## config.mk

```make
export PLATFORM = ihp-sg13g2
export DESIGN_NAME = fix_to_float_flat
export DESIGN_NICKNAME = d
export VERILOG_FILES = /design/src/rtl/fix_to_float_if.sv /design/src/rtl/fix_to_float.sv /design/src/flat_wrapper.sv
export SDC_FILE = /design/constraint.sdc
export NUM_CORES = 1
export LEC_CHECK = 0
export ABC_AREA = 1
export BUFFER_PORTS_ARGS = -buffer_cell sg13g2_buf_2
export CAP_MARGIN = 20
export CORE_MARGIN = 18
export CORE_UTILIZATION = 25
export DETAILED_ROUTE_END_ITERATION = 10
export GPL_TIMING_DRIVEN = 1
export PLACE_DENSITY_LB_ADDON = 0.12
export SLEW_MARGIN = 20
export SYNTH_ARGS = -nofsm -noshare
export SYNTH_HDL_FRONTEND = slang
export SYNTH_SLANG_ARGS = --single-unit
```

## constraint.sdc

```tcl
create_clock -name clk -period 2 [get_ports clk]
set_input_delay 0.1 -clock clk [delete_from_list [all_inputs] [get_ports clk]]
set_output_delay 0.1 -clock clk [all_outputs]
set_load 0.02 [all_outputs]
```

## src/rtl/fix_to_float_if.sv

```systemverilog
// ============================================================================
// Module      : fix_to_float_if
// Description : Start/done handshake and data bundle for fix_to_float.
// Revision    : 1.0 - initial release
// ============================================================================
`default_nettype none

interface fix_to_float_if;
    logic        start;
    logic [4:0]  fixpointpos;
    logic [31:0] fixnumber;
    logic        busy;
    logic        done;
    logic [31:0] result;

    modport master (
        output start,
        output fixpointpos,
        output fixnumber,
        input  busy,
        input  done,
        input  result
    );

    modport slave (
        input  start,
        input  fixpointpos,
        input  fixnumber,
        output busy,
        output done,
        output result
    );
endinterface

`default_nettype wire

```

## src/rtl/fix_to_float.sv

```systemverilog
// ============================================================================
// Module      : fix_to_float
// Description : Signed fixed-point to IEEE-754 single converter, one-bit-per-
//               cycle normalization, truncating mantissa.
// Revision    : 1.0 - initial release
// ============================================================================
`default_nettype none

module fix_to_float (
    input  wire logic     clk,
    input  wire logic     rst,
    fix_to_float_if.slave bus
);

    typedef enum logic [1:0] {
        IDLE = 2'd0,
        NORM = 2'd1,
        PACK = 2'd2
    } state_t;

    state_t      state;
    state_t      state_next;

    logic        sign;
    logic [31:0] mag;
    logic [4:0]  k;
    logic [4:0]  fp;
    logic        zero;
    logic        done_q;
    logic [31:0] result_q;

    logic [31:0] abs_in;
    logic [8:0]  exp_w;
    logic        unused_bits;

    // Two's-complement negate; 0x80000000 maps onto itself, read as unsigned.
    assign abs_in = bus.fixnumber[31] ? (~bus.fixnumber + 32'd1) : bus.fixnumber;
    assign exp_w  = 9'd158 - {4'd0, k} - {4'd0, fp};

    // Truncated mantissa bits and the always-zero exponent MSB are dropped.
    assign unused_bits = ^{mag[7:0], exp_w[8]};

    assign bus.busy   = (state != IDLE) || done_q;
    assign bus.done   = done_q;
    assign bus.result = result_q;

    always_ff @(posedge clk) begin
        if (rst) begin
            state <= IDLE;
        end else begin
            state <= state_next;
        end
    end

    // Zero input still passes through NORM so its latency matches k=0 (two cycles).
    always_comb begin
        state_next = state;
        case (state)
            IDLE: if (bus.start)          state_next = NORM;
            NORM: if (mag[31] || zero)    state_next = PACK;
            PACK:                         state_next = IDLE;
            default:                      state_next = IDLE;
        endcase
    end

    always_ff @(posedge clk) begin
        if (rst) begin
            sign     <= 1'b0;
            mag      <= 32'd0;
            k        <= 5'd0;
            fp       <= 5'd0;
            zero     <= 1'b0;
            done_q   <= 1'b0;
            result_q <= 32'd0;
        end else begin
            done_q <= 1'b0;
            case (state)
                IDLE: begin
                    if (bus.start) begin
                        sign <= bus.fixnumber[31];
                        mag  <= abs_in;
                        fp   <= bus.fixpointpos;
                        k    <= 5'd0;
                        zero <= (bus.fixnumber == 32'd0);
                    end
                end
                NORM: begin
                    if (!mag[31] && !zero) begin
                        mag <= mag << 1;
                        k   <= k + 5'd1;
                    end
                end
                PACK: begin
                    result_q <= zero ? 32'd0 : {sign, exp_w[7:0], mag[30:8]};
                    done_q   <= 1'b1;
                end
                default: ;
            endcase
        end
    end

endmodule

`default_nettype wire
```

## src/flat_wrapper.sv

```systemverilog
// flat-port wrapper written by rule: the top's interface ports become plain ports
module fix_to_float_flat 
  (clk, rst, bus_start, bus_fixpointpos, bus_fixnumber, bus_busy, bus_done, bus_result);
  fix_to_float_if bus_i ();
  input  wire logic clk;
  input  wire logic rst;
  input wire logic [$bits(bus_i.start)-1:0] bus_start;
  input wire logic [$bits(bus_i.fixpointpos)-1:0] bus_fixpointpos;
  input wire logic [$bits(bus_i.fixnumber)-1:0] bus_fixnumber;
  output wire logic [$bits(bus_i.busy)-1:0] bus_busy;
  output wire logic [$bits(bus_i.done)-1:0] bus_done;
  output wire logic [$bits(bus_i.result)-1:0] bus_result;
  assign bus_i.start = bus_start;
  assign bus_i.fixpointpos = bus_fixpointpos;
  assign bus_i.fixnumber = bus_fixnumber;
  assign bus_busy = bus_i.busy;
  assign bus_done = bus_i.done;
  assign bus_result = bus_i.result;
  fix_to_float u_core (.clk(clk), .rst(rst), .bus(bus_i));
endmodule
```

**After elaboration in Yosys (flattened, before gate mapping)**

Index checks and enable logic that the tools add are counted.

- Flip-flop bits (word level): 79
- Latch bits: 0
- Bits in writable memories: 0
- ROM bits: 0
- Bits of input ports: 40
- Logic and storage cells: 42
- Memories: 0

- Add/subtract/negate cells: 4
- Multipliers: 0
- Div/mod/pow operators: 0
- $lt $le $gt $ge: 0
- Equality and inequality tests: 5
- Shifts and indexed selects: 0
- Mux-type cells: 12
- Bitwise logic cells: 1
- Reduce and logical (&&, ||, !) cells: 12

Operators by type and width:

| kind | count |
|---|---|
| $mux W32 | 4 |
| $pmux W32 S2 | 1 |
| $add A32 B1 Y32 const B | 1 |
| $logic_not A32 Y1 | 1 |
| $not A32 Y32 | 1 |
| $mux W5 | 2 |
| $pmux W5 S2 | 1 |
| $sub A8 B5 Y8 | 1 |
| $sub A8 B5 Y8 const A | 1 |
| $add A5 B1 Y5 const B | 1 |
| $mux W2 | 2 |
| $ne A2 B1 Y1 const B | 2 |
| $pmux W2 S2 | 1 |
| $reduce_and A2 Y1 | 2 |
| $reduce_bool A2 Y1 | 2 |
| $reduce_and A3 Y1 | 1 |
| $eq A2 B1 Y1 const B | 1 |
| $eq A2 B2 Y1 const B | 1 |
| $logic_not A1 Y1 | 2 |
| $logic_not A2 Y1 | 1 |
| $logic_or A1 B1 Y1 | 2 |
| $ne A2 B2 Y1 const B | 1 |
| $logic_and A1 B1 Y1 | 1 |
| $mux W1 | 1 |

**Longest topological paths before layout**

Gate-level depths: netlist of the first run.

- Depth in word-level cells: 5
- Depth in mapped cells: 14
- Mapped depth without buffers: 13

**Worst setup path before layout of the first run**

OpenSTA, ideal clock, no wires.

- Path type: in2reg
- Start point: input bus_fixnumber[1]
- End point: register u_core.mag[30]
- Library setup time: 0.125 ns
- Arrival: 1.412 ns
- Setup slack: 0.462 ns
- Stages: 12
- Path through: nor2_2 nand4_1 nor3_2 nand4_1 nor3_2 nand3_1 nor3_2 nand3_1 nor2_2 nor2b_2 nor2b_2 a21oi_2

- Longest elaborated chain between the ends: 5

Ends and longest elaborated chain:

| what | line | text |
|---|---|---|
| from (decl) | flat_wrapper.sv:9 | `input wire logic [$bits(bus_i.fixnumber)-1:0] bus_fixnumber;` |
| $not A32 Y32 | fix_to_float.sv:37 | `assign abs_in = bus.fixnumber[31] ? (~bus.fixnumber + 32'd1) : bus.fixnumber;` |
| $add A32 B1 Y32 | fix_to_float.sv:37 |  |
| $mux W32 | fix_to_float.sv:37 |  |
| $mux W32 | fix_to_float.sv:79 | `if (bus.start) begin` |
| $pmux W32 S2 | fix_to_float.sv:77 | `case (state)` |
| to (signal assigned) | fix_to_float.sv:81 | `mag <= abs_in;` |
| to (signal assigned) | fix_to_float.sv:89 | `mag <= mag << 1;` |
| to (decl) | fix_to_float.sv:25 | `logic [31:0] mag;` |

No other way between the ends. The select of a mux whose other input is x is not followed.
A chain may end at the register's enable or synchronous reset.

**Worst setup path after layout of the first run**

- Start point: input bus_fixnumber[1]
- End point: register u_core.mag[23]

Same word-level chain as after synthesis.

==> results of run 1 <==
metal layers:
| metal | up-vias | wire length (um) | GRT usage |
|---|---|---|---|
| Metal1 | 1976 | - | - |
| Metal2 | 1560 | 8300 | 0.120 |
| Metal3 | 45 | 7550 | 0.0887 |
| Metal4 | 0 | 181 | 0 |
| Metal5 | - | 0 | 0 |
cells in the mapped netlist (3+ instances only):
cell type / number / area [sq um]
and2_1: 4 / 36.3
nor3_1: 11 / 99.8
nand2b_1: 5 / 45.4
inv_1: 33 / 180
o21ai_1: 36 / 327
nand2_1: 49 / 356
xor2_1: 7 / 102
buf_1: 31 / 225
nand3_1: 10 / 90.7
a21o_1: 7 / 88.9
dfrbpq_1: 78 / 3820
a22oi_1: 55 / 597
nor3_2: 3 / 49.0
xnor2_1: 10 / 145
inv_2: 4 / 29.0
nor2_1: 51 / 370
a21oi_1: 58 / 526
nor2b_1: 4 / 36.3
nand3b_1: 4 / 50.8
sequential cells by signal, indices dropped and copies added (netlist names):
signal / flops
u_core.fp: 5
u_core.state: 2
u_core.bus.result: 31
u_core.mag: 32
u_core.zero: 1
u_core.bus.done: 1
u_core.sign: 1
u_core.k: 5
final timing paths:
check,cells past startpoint,startpoint,slack (ns),endpoint
max,14,bus_fixnumber[1],0.49,u_core.mag[23]$_SDFFE_PP0P_
min,3,bus_fixpointpos[1],0.02,u_core.fp[1]$_SDFFE_PP0P_
max reg2reg,8,u_core.state[1]$_SDFFE_PP0P_,0.50,u_core.mag[8]$_SDFFE_PP0P_
min reg2reg,2,u_core.sign$_SDFFE_PP0P_,0.29,u_core.sign$_SDFFE_PP0P_
worst max-delay path, stage by stage:
cell and delay, ns:
buf_2 0.08, nor2_2 0.08, nand4_1 0.18, nor3_2 0.14
nand4_1 0.22, nor3_2 0.15, nand2_1 0.10, nor2_1 0.10
nand2_1 0.13, nand2_1 0.10, o21ai_1 0.08, a21oi_1 0.09
o21ai_1 0.06, a21oi_1 0.07
what timing repair did:
action | 4_1_cts | 5_1_grt
setup endpoints to repair | 0 | 0
hold buffers | 4 | 0
endpoints found under the hold margin | 7 | 0
cells by family (layout without fill, tap and decap cells):
kind of cell           after synthesis  in the layout  share of synthesized area
AO/OA/AOI/OAI                      159            159                      0.217
AND/OR/NAND/NOR                    147            147                      0.165
buffers and inverters               69            177                     0.0606
other                                1             78                   0.000994
flip-flops                          78             78                      0.523
XOR/XNOR                            17             17                     0.0338
stage by stage:
step	power, mW	area (sq um)	worst slack [ns]
6_report	4.37	9440	0.489
4_1_cts	4.41	9440	0.479
3_5_place_dp	2.66	8610	0.166
3_3_place_gp	2.66	8610	0.227
2_1_floorplan	2.52	7860	0.462
5_1_grt	4.53	9440	0.279
area by class of cell:
type,count,area [sq um],area share
Clock buffer,17,749,0.0794
Sequential cell,78,3820,0.405
Tie cell,78,566,0.0600
Timing Repair Buffer,121,1050,0.111
Multi-Input combinational cell,323,3030,0.321
Clock inverter,2,10.9,0.00115
Inverter,37,209,0.0221
layout by cell type (no fill, tap or decap):
cell	instances
nor2_2	2
a221oi_1	2
buf_8	1
nand4_1	2
xor2_1	7
nor3_2	3
a21oi_2	1
o21ai_1	36
nand3_1	10
tiehi	78
nor2_1	51
inv_2	4
buf_1	43
nand3b_1	4
nand2_1	49
a22oi_1	55
nor2b_2	2
and2_1	4
nor2b_1	4
buf_16	16
dlygate4sd3_1	4
inv_1	35
xnor2_1	10
a21oi_1	58
nor3_1	11
dfrbpq_1	78
nand2b_1	5
a21o_1	7
buf_2	74
where the power goes:
group,internal [mW],switching [mW]
registers,2.23,0.0411
logic,0.138,0.238
clock network,1.20,0.521
total,3.56,0.800
==> reports/metrics.csv, run 1 <==
stage,metric,value,unit
sta,slew_headroom,0.824,
clock_network,post-cts-setup-buffers,0,
floorplanning,row_count,44,
finish,final_cells,656,
clock_network,clk_pin_slew_worst_paths,0.03,ns
drt,viasPerCell,5.46,
finish,syn_to_final_growth,29.2,%
setup_path,critical_path_class,input port to flop,
logic_synthesis,ys_types,26,
sta,timing.hold.ws,0.0191,ns
outcome,status,"finished, violations left",
grt,grt_max_degree,17,
sta,min_period,1.51,ns
pwr,p_per_area,463,mW/mm^2
drt,drt_iter0_markers,168,
floorplanning,pin_count,74,
logic_synthesis,synth_ff_type,dfrbpq_1,
finish,drive_above_1_share,0.157,
finish,n_antenna_cell,0,
sta,slew_violations,0,
sta,finalCritPeriodShare,0.756,
pwr,irDropWorstVdd,0.0133,V
grt,grt_pass1_wl,24600,um
floorplanning,start_util,0.258,
setup_path,required,2.17,ns
sta,drv_fanout,1,
clock_network,cts_tree,built,
logic_synthesis,synth_area_per_cell,15.5,sq um
clock_network,clockBufferDepth,2,
worst_hold_path,hold_path.class,input port to flop,
placement,place_hpwl,12800,um
drt,ant_nets,0,
grt,track_usage,0.0514,
sta,rsz0062_at_grt,no,
finish,final_util,0.333,
sta,fmax,662,MHz
drt,drc,0,
floorplanning,die_x,207,um
flow_run,maxCapViolCount,0,
clock_network,numCtsBuffers,17,
setup_path,cp-start-kind,input port,
floorplanning,taps,0,
clock_network,cts_root_buf,buf_8,
outcome,violations,fanout limit,
sta,setup_viol,0,
placement,dp.cells,633,
placement,place_congestion,0.470,
logic_synthesis,ys.warnings.count,1,
clock_network,cts_resized,0,
grt,antenna_found_initial,0,
drt,wl_per_cell,24.4,um
clock_network,htreeDepth,4,
finish,layout.nets,696,
floorplanning,coreArea,0.0283,sq mm
floorplanning,die_area,0.0428,sq mm
finish,fill_cells,1923,
logic_synthesis,postSynthCellCount,471,
logic_synthesis,synthesis.area,0.00730,sq mm
logic_synthesis,ys_seq_area_frac,0.523,
sta,fin_setup_tns,0,ns
setup_path,endpoint_kind,flop,
grt,gr-total-overflow,0,
setup_path,arrival,1.68,ns
pwr,leakage,1210,nW
setup_path,worstPathMaxFanout,4,
clock_network,clock_latency,0.30,ns
grt,grt_pass1_vias,3732,
drt,drtPass1Iterations,4,
logic_synthesis,ys_seq_elements,78,
sta,fin_skew,0.00373,ns
clock_network,cts.sinks,78,
drt,routed_wl,16000,um
drt,vias,3581,
floorplanning,die_h,207,um
sta,tightest_slew,0.442,ns
sta,hold_viol_final,0,
placement,port_buffers,73,
Power figures use the tool's default switching activity.
==> run 2: changes to the inputs <==
--- a/config.mk
+++ b/config.mk
@@ -5,7 +5,7 @@
 export SDC_FILE = /design/constraint.sdc
 export NUM_CORES = 1
 export LEC_CHECK = 0
-export ABC_AREA = 1
+export ABC_AREA = 0
 export BUFFER_PORTS_ARGS = -buffer_cell sg13g2_buf_2
 export CAP_MARGIN = 20
 export CORE_MARGIN = 18
==> constraint.sdc (replaced) <==
create_clock -name clk -period 1.34 [get_ports clk]
set_input_delay 0.067 -clock clk [delete_from_list [all_inputs] [get_ports clk]]
set_output_delay 0.067 -clock clk [all_outputs]
set_load 0.02 [all_outputs]
==> run 2 against run 1 <==
Against the previous run: largest cell class is now multi-input gates; sequential share of layout area is 5.5 points lower; the flow still finishes with violations (fanout limit); register-to-register slack got worse by 0.39 ns; via count up 22%; critical path depth is 7 lower; count of clock-buffer cells in the layout stayed put; critical path type is now flop to flop; utilization is 0.74 points lower.
==> reports/metrics.csv, run 2 <==
stage,metric,value,unit,change
finish,syn_to_final_growth,27.5,%,
setup_path,rrSetupSlack,0.11,ns,-0.39 ns
finish,largest_register,u_core.mag,,
finish,fin_area,0.0109,sq mm,+16%
sta,fmax,816,MHz,
worst_hold_path,hold_path.class,input port to flop,,
setup_path,r2r-start,u_core.state[0]$_SDFFE_PP0P_,,
sta,fin_skew,0.00357,ns,-0.000153 ns
sta,slew_headroom,0.909,,+0.0856
placement,dp.cells,729,,+15%
placement,port_buffers,73,,unchanged
floorplanning,row_count,48,,+9.1%
logic_synthesis,synthesis.area,0.00857,sq mm,+17%
logic_synthesis,ys_types,31,,+19%
drt,drtPass1Iterations,4,,unchanged
sta,setup_viol,0,,unchanged
finish,n_antenna_cell,0,,unchanged
sta,finalCritPeriodShare,0.915,,
clock_network,htreeDepth,4,,unchanged
logic_synthesis,ys.warnings.count,1,,unchanged
floorplanning,die_x,221,um,+6.8%
setup_path,r2r-end,u_core.mag[28]$_SDFFE_PP0P_,,
clock_network,cts_tree,built,,
logic_synthesis,synthTopCellsByArea,"dfrbpq_1, a21oi_1, nand3b_1",,
floorplanning,die_h,221,um,+6.8%
sta,hold_viol_final,0,,unchanged
drt,drt_iter0_markers,196,,+17%
grt,gr-total-overflow,0,,unchanged
logic_synthesis,synth-xor-area-share,0.0356,,+0.00180
setup_path,worstPathMaxFanout,8,,+4
sta,tightest_slew,0.227,ns,-0.215 ns
outcome,status,"finished, violations left",,
grt,antenna_found_initial,0,,unchanged
worst_hold_path,min_path_cells,3,,unchanged
finish,drive_above_1_share,0.156,,-0.000514
drt,drc,0,,unchanged
finish,final_cells,754,,+15%
drt,wirelength_metal2,10000,um,+21%
logic_synthesis,synthTopCellsByCount,"dfrbpq_1, nand2_1, a21oi_1, buf_1, nor2_1",,
grt,grt_pass1_wl,31200,um,+27%
placement,place_congestion,0.491,,+4.4%
pwr,irDropWorstVdd,0.0135,V,+1.1%
sta,rsz0062_at_grt,no,,
floorplanning,taps,0,,unchanged
setup_path,critical_path_class,flop to flop,,
grt,grt_pass1_vias,4722,,+27%
setup_path,arrival,1.40,ns,-0.28 ns
sta,drv_fanout,1,,unchanged
logic_synthesis,synth-simple-area-share,0.320,,+0.155
floorplanning,pin_count,74,,unchanged
clock_network,clk_pin_slew_worst_paths,0.03,ns,about the same
drt,wl_per_cell,26.9,um,+10%
logic_synthesis,synth_most_common_cell,dfrbpq_1,,
sta,setup_ws,0.114,ns,-0.375 ns
grt,grt_max_degree,17,,unchanged
floorplanning,die_area,0.0489,sq mm,+14%
floorplanning,start_util,0.255,,-0.00228
drt,routed_wl,20300,um,+27%
sta,timing.hold.ws,0.0102,ns,-0.00892 ns
outcome,violations,fanout limit,,
pwr,fin_total_pwr,6.41,mW,+47%
drt,metal4_length,300,um,+66%
sta,slew_violations,0,,unchanged
clock_network,post-cts-setup-buffers,0,,unchanged
drt,ant_nets,0,,unchanged
clock_network,clockBufferDepth,2,,unchanged
clock_network,clock_latency,0.30,ns,about the same
drt,vias,4372,,+22%
placement,placed_area,0.0101,sq mm,+17%
clock_network,cts_root_buf,buf_8,,
finish,largest_reg_flops,32,,unchanged
logic_synthesis,ys_seq_area_frac,0.446,,-0.0771
placement,dp_worst_setup_slack,0.0224,ns,-0.144 ns
finish,layout.nets,794,,+14%
setup_path,required,1.52,ns,-0.65 ns
finish,final_common_cell,buf_2,,
logic_synthesis,synth_compound_area_frac,0.127,,-0.0897
finish,final_cell_mix,"buf_2, dfrbpq_1, tiehi, buf_1, nand2_1",,
sta,fin_setup_tns,0,ns,unchanged
logic_synthesis,synth_area_per_cell,15.6,sq um,+0.79%
drt,viasPerCell,5.80,,+6.2%
setup_path,endpoint_kind,flop,,
logic_synthesis,muxShareOfSynthArea,0.0106,,+0.0106
worst_hold_path,whs_endpoint,u_core.mag[20]$_SDFFE_PP0P_,,
floorplanning,coreArea,0.0335,sq mm,+18%
setup_path,worst_r2r_path_depth,7,,-1
placement,place_hpwl,16500,um,+28%
finish,final_util,0.326,,-0.00744
sta,min_period,1.23,ns,
drt,wl_metal3,9970,um,+32%
logic_synthesis,synth_ff_type,dfrbpq_1,,
pwr,p_per_area,587,mW/mm^2,+27%
clock_network,cts.sinks,78,,unchanged
logic_synthesis,postSynthCellCount,548,,+16%
logic_synthesis,synth_top_area_cell,dfrbpq_1,,
worst_hold_path,hp-start,bus_fixnumber[20],,
logic_synthesis,synth_comb_area_leader,simple AND/OR/NAND/NOR gates,,
flow_run,maxCapViolCount,0,,unchanged
clock_network,numCtsBuffers,17,,unchanged
pwr,leakage,1450,nW,+20%
logic_synthesis,yosys.area.top_type_share,0.446,,-0.0771
logic_synthesis,ys_seq_elements,78,,unchanged
grt,track_usage,0.0568,,+0.00532
setup_path,cp-start-kind,flop,,
## run 2: kinds of logic after synthesis
kind of cell    Yosys count
mux                       5
other cells               1
simple gates            267
buf+inv                  67
flops                    78
xor+xnor                 21
compound gates          109
## run 2: final cells by class
class / count / area (sq um)
sequential: 78 / 3820
fill: 2282 / 22600
inverter: 15 / 81.6
tie: 78 / 566
clock inverter: 2 / 10.9
timing repair buffer: 162 / 1460
clock buffer: 17 / 749
multi-input combinational: 402 / 4230
## run 2: layer usage
metal   track usage  up-vias  share of wire
Metal1            -     2378              -
Metal2        0.129     1929           0.49
Metal3       0.0999       65           0.49
Metal4     0.000360        0          0.015
Metal5            0        -              0
## run 2: repair_timing
| item | CTS | global route |
|---|---|---|
| endpoints found under the setup margin | 0 | 10 |
| hold endpoints to repair | 6 | 0 |
| hold buffers | 6 | 0 |
| gates resized for setup | 0 | 2 |
## run 2: how the worst max path moves through the flow
stage | slack, ns | endpoint | from
after floorplan | 0.16 | u_core.mag[28]$_SDFFE_PP0P_ | bus_fixnumber[4]
after global placement | 0.03 | u_core.mag[25]$_SDFFE_PP0P_ | bus_fixnumber[8]
after detailed placement | 0.02 | u_core.mag[28]$_SDFFE_PP0P_ | bus_fixnumber[1]
after CTS | 0.07 | u_core.mag[2]$_SDFFE_PP0P_ | u_core.zero$_SDFFE_PP0P_
after global routing | 0.02 | u_core.k[4]$_SDFFE_PP0P_ | u_core.state[0]$_SDFFE_PP0P_
final | 0.11 | u_core.mag[28]$_SDFFE_PP0P_ | u_core.state[0]$_SDFFE_PP0P_
## run 2: power breakdown
part | switching [mW] | internal (mW) | total (mW)
Combinational | 0.304 | 0.202 | 0.506
Clock | 0.784 | 1.79 | 2.57
Sequential | 0.0527 | 3.28 | 3.33
Total | 1.14 | 5.27 | 6.41
## run 2: critical path, stage by stage, from the launching register on
cell      delay, ns
dfrbpq_1       0.22
nor2b_1        0.18
a22oi_1        0.11
buf_2          0.14
buf_1          0.10
a22oi_1        0.09
nor2_1         0.07
or4_1          0.21
==> run 3: changes to the inputs <==
--- a/config.mk
+++ b/config.mk
@@ -8,11 +8,14 @@
 export ABC_AREA = 0
 export BUFFER_PORTS_ARGS = -buffer_cell sg13g2_buf_2
 export CAP_MARGIN = 20
+export CELL_PAD_IN_SITES_DETAIL_PLACEMENT = 0
+export CELL_PAD_IN_SITES_GLOBAL_PLACEMENT = 1
 export CORE_MARGIN = 18
 export CORE_UTILIZATION = 25
 export DETAILED_ROUTE_END_ITERATION = 10
 export GPL_TIMING_DRIVEN = 1
 export PLACE_DENSITY_LB_ADDON = 0.12
+export SETUP_SLACK_MARGIN = 0.4
 export SLEW_MARGIN = 20
 export SYNTH_ARGS = -nofsm -noshare
 export SYNTH_HDL_FRONTEND = slang
==> run 3 against run 2 <==
Against the previous run: the flow still finishes with violations (fanout limit); combinational power grew 31%; critical path depth is 2 higher; first-iteration DRC count is 18% lower; clock power increased by 7%; sequential cell count unchanged; final cell count up 7.0%; hold slack improved by 0.0034 ns; non-clock buffer count up 40; clock skew about the same.
==> reports/metrics.csv, run 3 (synthesis gave the netlist of run 2 again) <==
stage,metric,value,unit,change
setup_path,crit_slowest_cell,dfrbpq_2,,
worst_hold_path,whs_endpoint,u_core.mag[20]$_SDFFE_PP0P_,,
pwr,p_per_area,562,mW/mm^2,-4.3%
setup_path,crit_family,simple AND/OR/NAND/NOR gates,,
drt,viasPerCell,5.71,,-1.5%
finish,syn_to_final_growth,39.9,%,
clock_network,numCtsBuffers,17,,unchanged
setup_path,r2r-start,u_core.state[0]$_SDFFE_PP0P_,,
clock_network,cts_root_buf,buf_8,,
setup_path,endpoint_kind,flop,,
finish,largest_register,u_core.mag,,
setup_path,worstPathMaxFanout,8,,unchanged
grt,track_usage,0.0595,,+0.00276
setup_path,worst_r2r_path_depth,9,,+2
drt,routed_wl,21400,um,+5.3%
sta,fin_skew,0.00315,ns,-0.000425 ns
finish,n_antenna_cell,0,,unchanged
sta,finalCritPeriodShare,0.884,,-0.0313
flow_run,maxCapViolCount,0,,unchanged
pwr,leakage,1400,nW,-3.3%
outcome,status,"finished, violations left",,
sta,timing.hold.ws,0.0136,ns,+0.00342 ns
finish,drive_above_1_share,0.224,,+0.0678
worst_hold_path,hold_path.class,input port to flop,,
setup_path,required,1.51,ns,about the same
sta,drv_fanout,1,,unchanged
drt,wl_per_cell,26.5,um,-1.6%
setup_path,rrSetupSlack,0.16,ns,+0.04 ns
floorplanning,die_x,221,um,unchanged
setup_path,cp_cell_sequence,nor2_2 -> and2_2 -> buf_8 -> buf_16 -> buf_16 -> buf_16 -> buf_16 -> and4_1 -> or4_1,,
clock_network,clock_latency,0.30,ns,about the same
finish,layout.nets,834,,+5.0%
sta,slew_violations,0,,unchanged
grt,gr-total-overflow,0,,unchanged
drt,drtPass1Iterations,4,,unchanged
floorplanning,row_count,48,,unchanged
finish,largest_reg_flops,32,,unchanged
clock_network,htreeDepth,4,,unchanged
worst_hold_path,min_path_cells,3,,unchanged
finish,fill_cells,2236,,-2.0%
finish,final_util,0.358,,+0.0319
pwr,irDropWorstVdd,0.00910,V,-32%
floorplanning,coreArea,0.0335,sq mm,unchanged
drt,vias,4610,,+5.4%
clock_network,cts.sinks,78,,unchanged
floorplanning,pin_count,74,,unchanged
setup_path,cp-start-kind,flop,,
floorplanning,die_h,221,um,unchanged
setup_path,arrival,1.35,ns,-0.05 ns
placement,place_congestion,0.510,,+3.9%
sta,tightest_slew,0.239,ns,+0.0118 ns
finish,final_cell_mix,"buf_2, buf_1, tiehi, dfrbpq_1, nand2_1",,
drt,drt_iter0_markers,160,,-18%
sta,rsz0062_at_grt,yes,,
sta,setup_viol,0,,unchanged
floorplanning,start_util,0.255,,unchanged
drt,wl_metal3,10700,um,+7.6%
setup_path,path_common_cell,buf_16,,
grt,grt_max_degree,17,,unchanged
drt,ant_nets,0,,unchanged
setup_path,cp_slowest_stage_delay,0.20,ns,-0.02 ns
setup_path,critPathLaunch,u_core.state[0]$_SDFFE_PP0P_,,
setup_path,cp_num_buf_inv,5,,+3
setup_path,r2r-end,u_core.mag[17]$_SDFFE_PP0P_,,
setup_path,critical_path_class,flop to flop,,
clock_network,clk_pin_slew_worst_paths,0.03,ns,about the same
floorplanning,taps,0,,unchanged
drt,metal4_length,259,um,-14%
clock_network,clockBufferDepth,2,,unchanged
drt,wirelength_metal2,10400,um,+3.5%
outcome,violations,fanout limit,,
worst_hold_path,hp-start,bus_fixnumber[20],,
drt,drc,0,,unchanged
grt,grt_pass1_vias,4879,,+3.3%
sta,fmax,844,MHz,+3.5%
clock_network,cts_tree,built,,
placement,placed_area,0.0101,sq mm,+0.90%
placement,dp_worst_setup_slack,-0.431,ns,-0.453 ns
grt,antenna_found_initial,0,,unchanged
finish,final_common_cell,buf_2,,
placement,place_hpwl,16900,um,+2.9%
sta,min_period,1.18,ns,-0.0419 ns
sta,hold_viol_final,0,,unchanged
grt,grt_pass1_wl,32600,um,+4.4%
placement,port_buffers,73,,unchanged
floorplanning,die_area,0.0489,sq mm,unchanged
sta,setup_ws,0.156,ns,+0.0419 ns
finish,fin_area,0.0120,sq mm,+9.8%
sta,slew_headroom,0.905,,-0.00472
==> run 3: cell type report <==
class                      instances  area [sq um]  area share
sequential                        78          3830       0.319
timing repair buffer             202          2330       0.194
inverter                          15          81.6     0.00681
clock buffer                      30           844      0.0704
tie                               78           566      0.0472
multi-input combinational        402          4330       0.361
clock inverter                     2          10.9    0.000908
==> run 3: worst reg2reg max path, stage delays in order, from the launching register on <==
cell and delay, ns:
dfrbpq_2 0.20, nor2_2 0.10, and2_2 0.15, buf_8 0.08
buf_16 0.07, buf_16 0.06, buf_16 0.06, buf_16 0.06
and4_1 0.14, or4_1 0.11
==> run 3: power breakdown <==
part           total, mW  internal (mW)  switching [mW]
clock network       2.74           1.90           0.840
registers           3.33           3.28          0.0547
logic              0.665          0.323           0.342
total               6.74           5.50            1.24
==> run 3: metal layers <==
metal	GRT usage	part of all wire
Metal2	0.131	0.49
Metal3	0.109	0.50
Metal4	0.000180	0.012
Metal5	0	0
==> run 3: worst max-delay path by stage <==
stage	to	slack (ns)	cells after the start
CTS	u_core.mag[17]$_SDFFE_PP0P_	0.16	9
floorplan	u_core.mag[26]$_SDFFE_PP0P_	0.22	7
global route	u_core.mag[18]$_SDFFE_PP0P_	0.08	7
global placement	u_core.mag[28]$_SDFFE_PP0P_	0.07	7
finish	u_core.mag[17]$_SDFFE_PP0P_	0.16	9
detailed placement	u_core.mag[18]$_SDFFE_PP0P_	-0.43	9
==> run 3: metrics by stage <==
step                setup TNS (ns)  std cells  power, mW
finish                           0        807       6.74
global route                     0        807       6.99
CTS                              0        798       6.78
detailed placement           -3.61        735       3.88
global placement                 0        731       3.87
floorplan                        0        625       3.67
==> run 3: repair_timing <==
| action | CTS | global route |
|---|---|---|
| endpoints found under the setup margin | 72 | 75 |
| setup buffers | 24 | 9 |
| hold buffers | 7 | 0 |
| resized for setup | 75 | 24 |
| pin swaps | 35 | 30 |
| hold endpoints to repair | 7 | 0 |
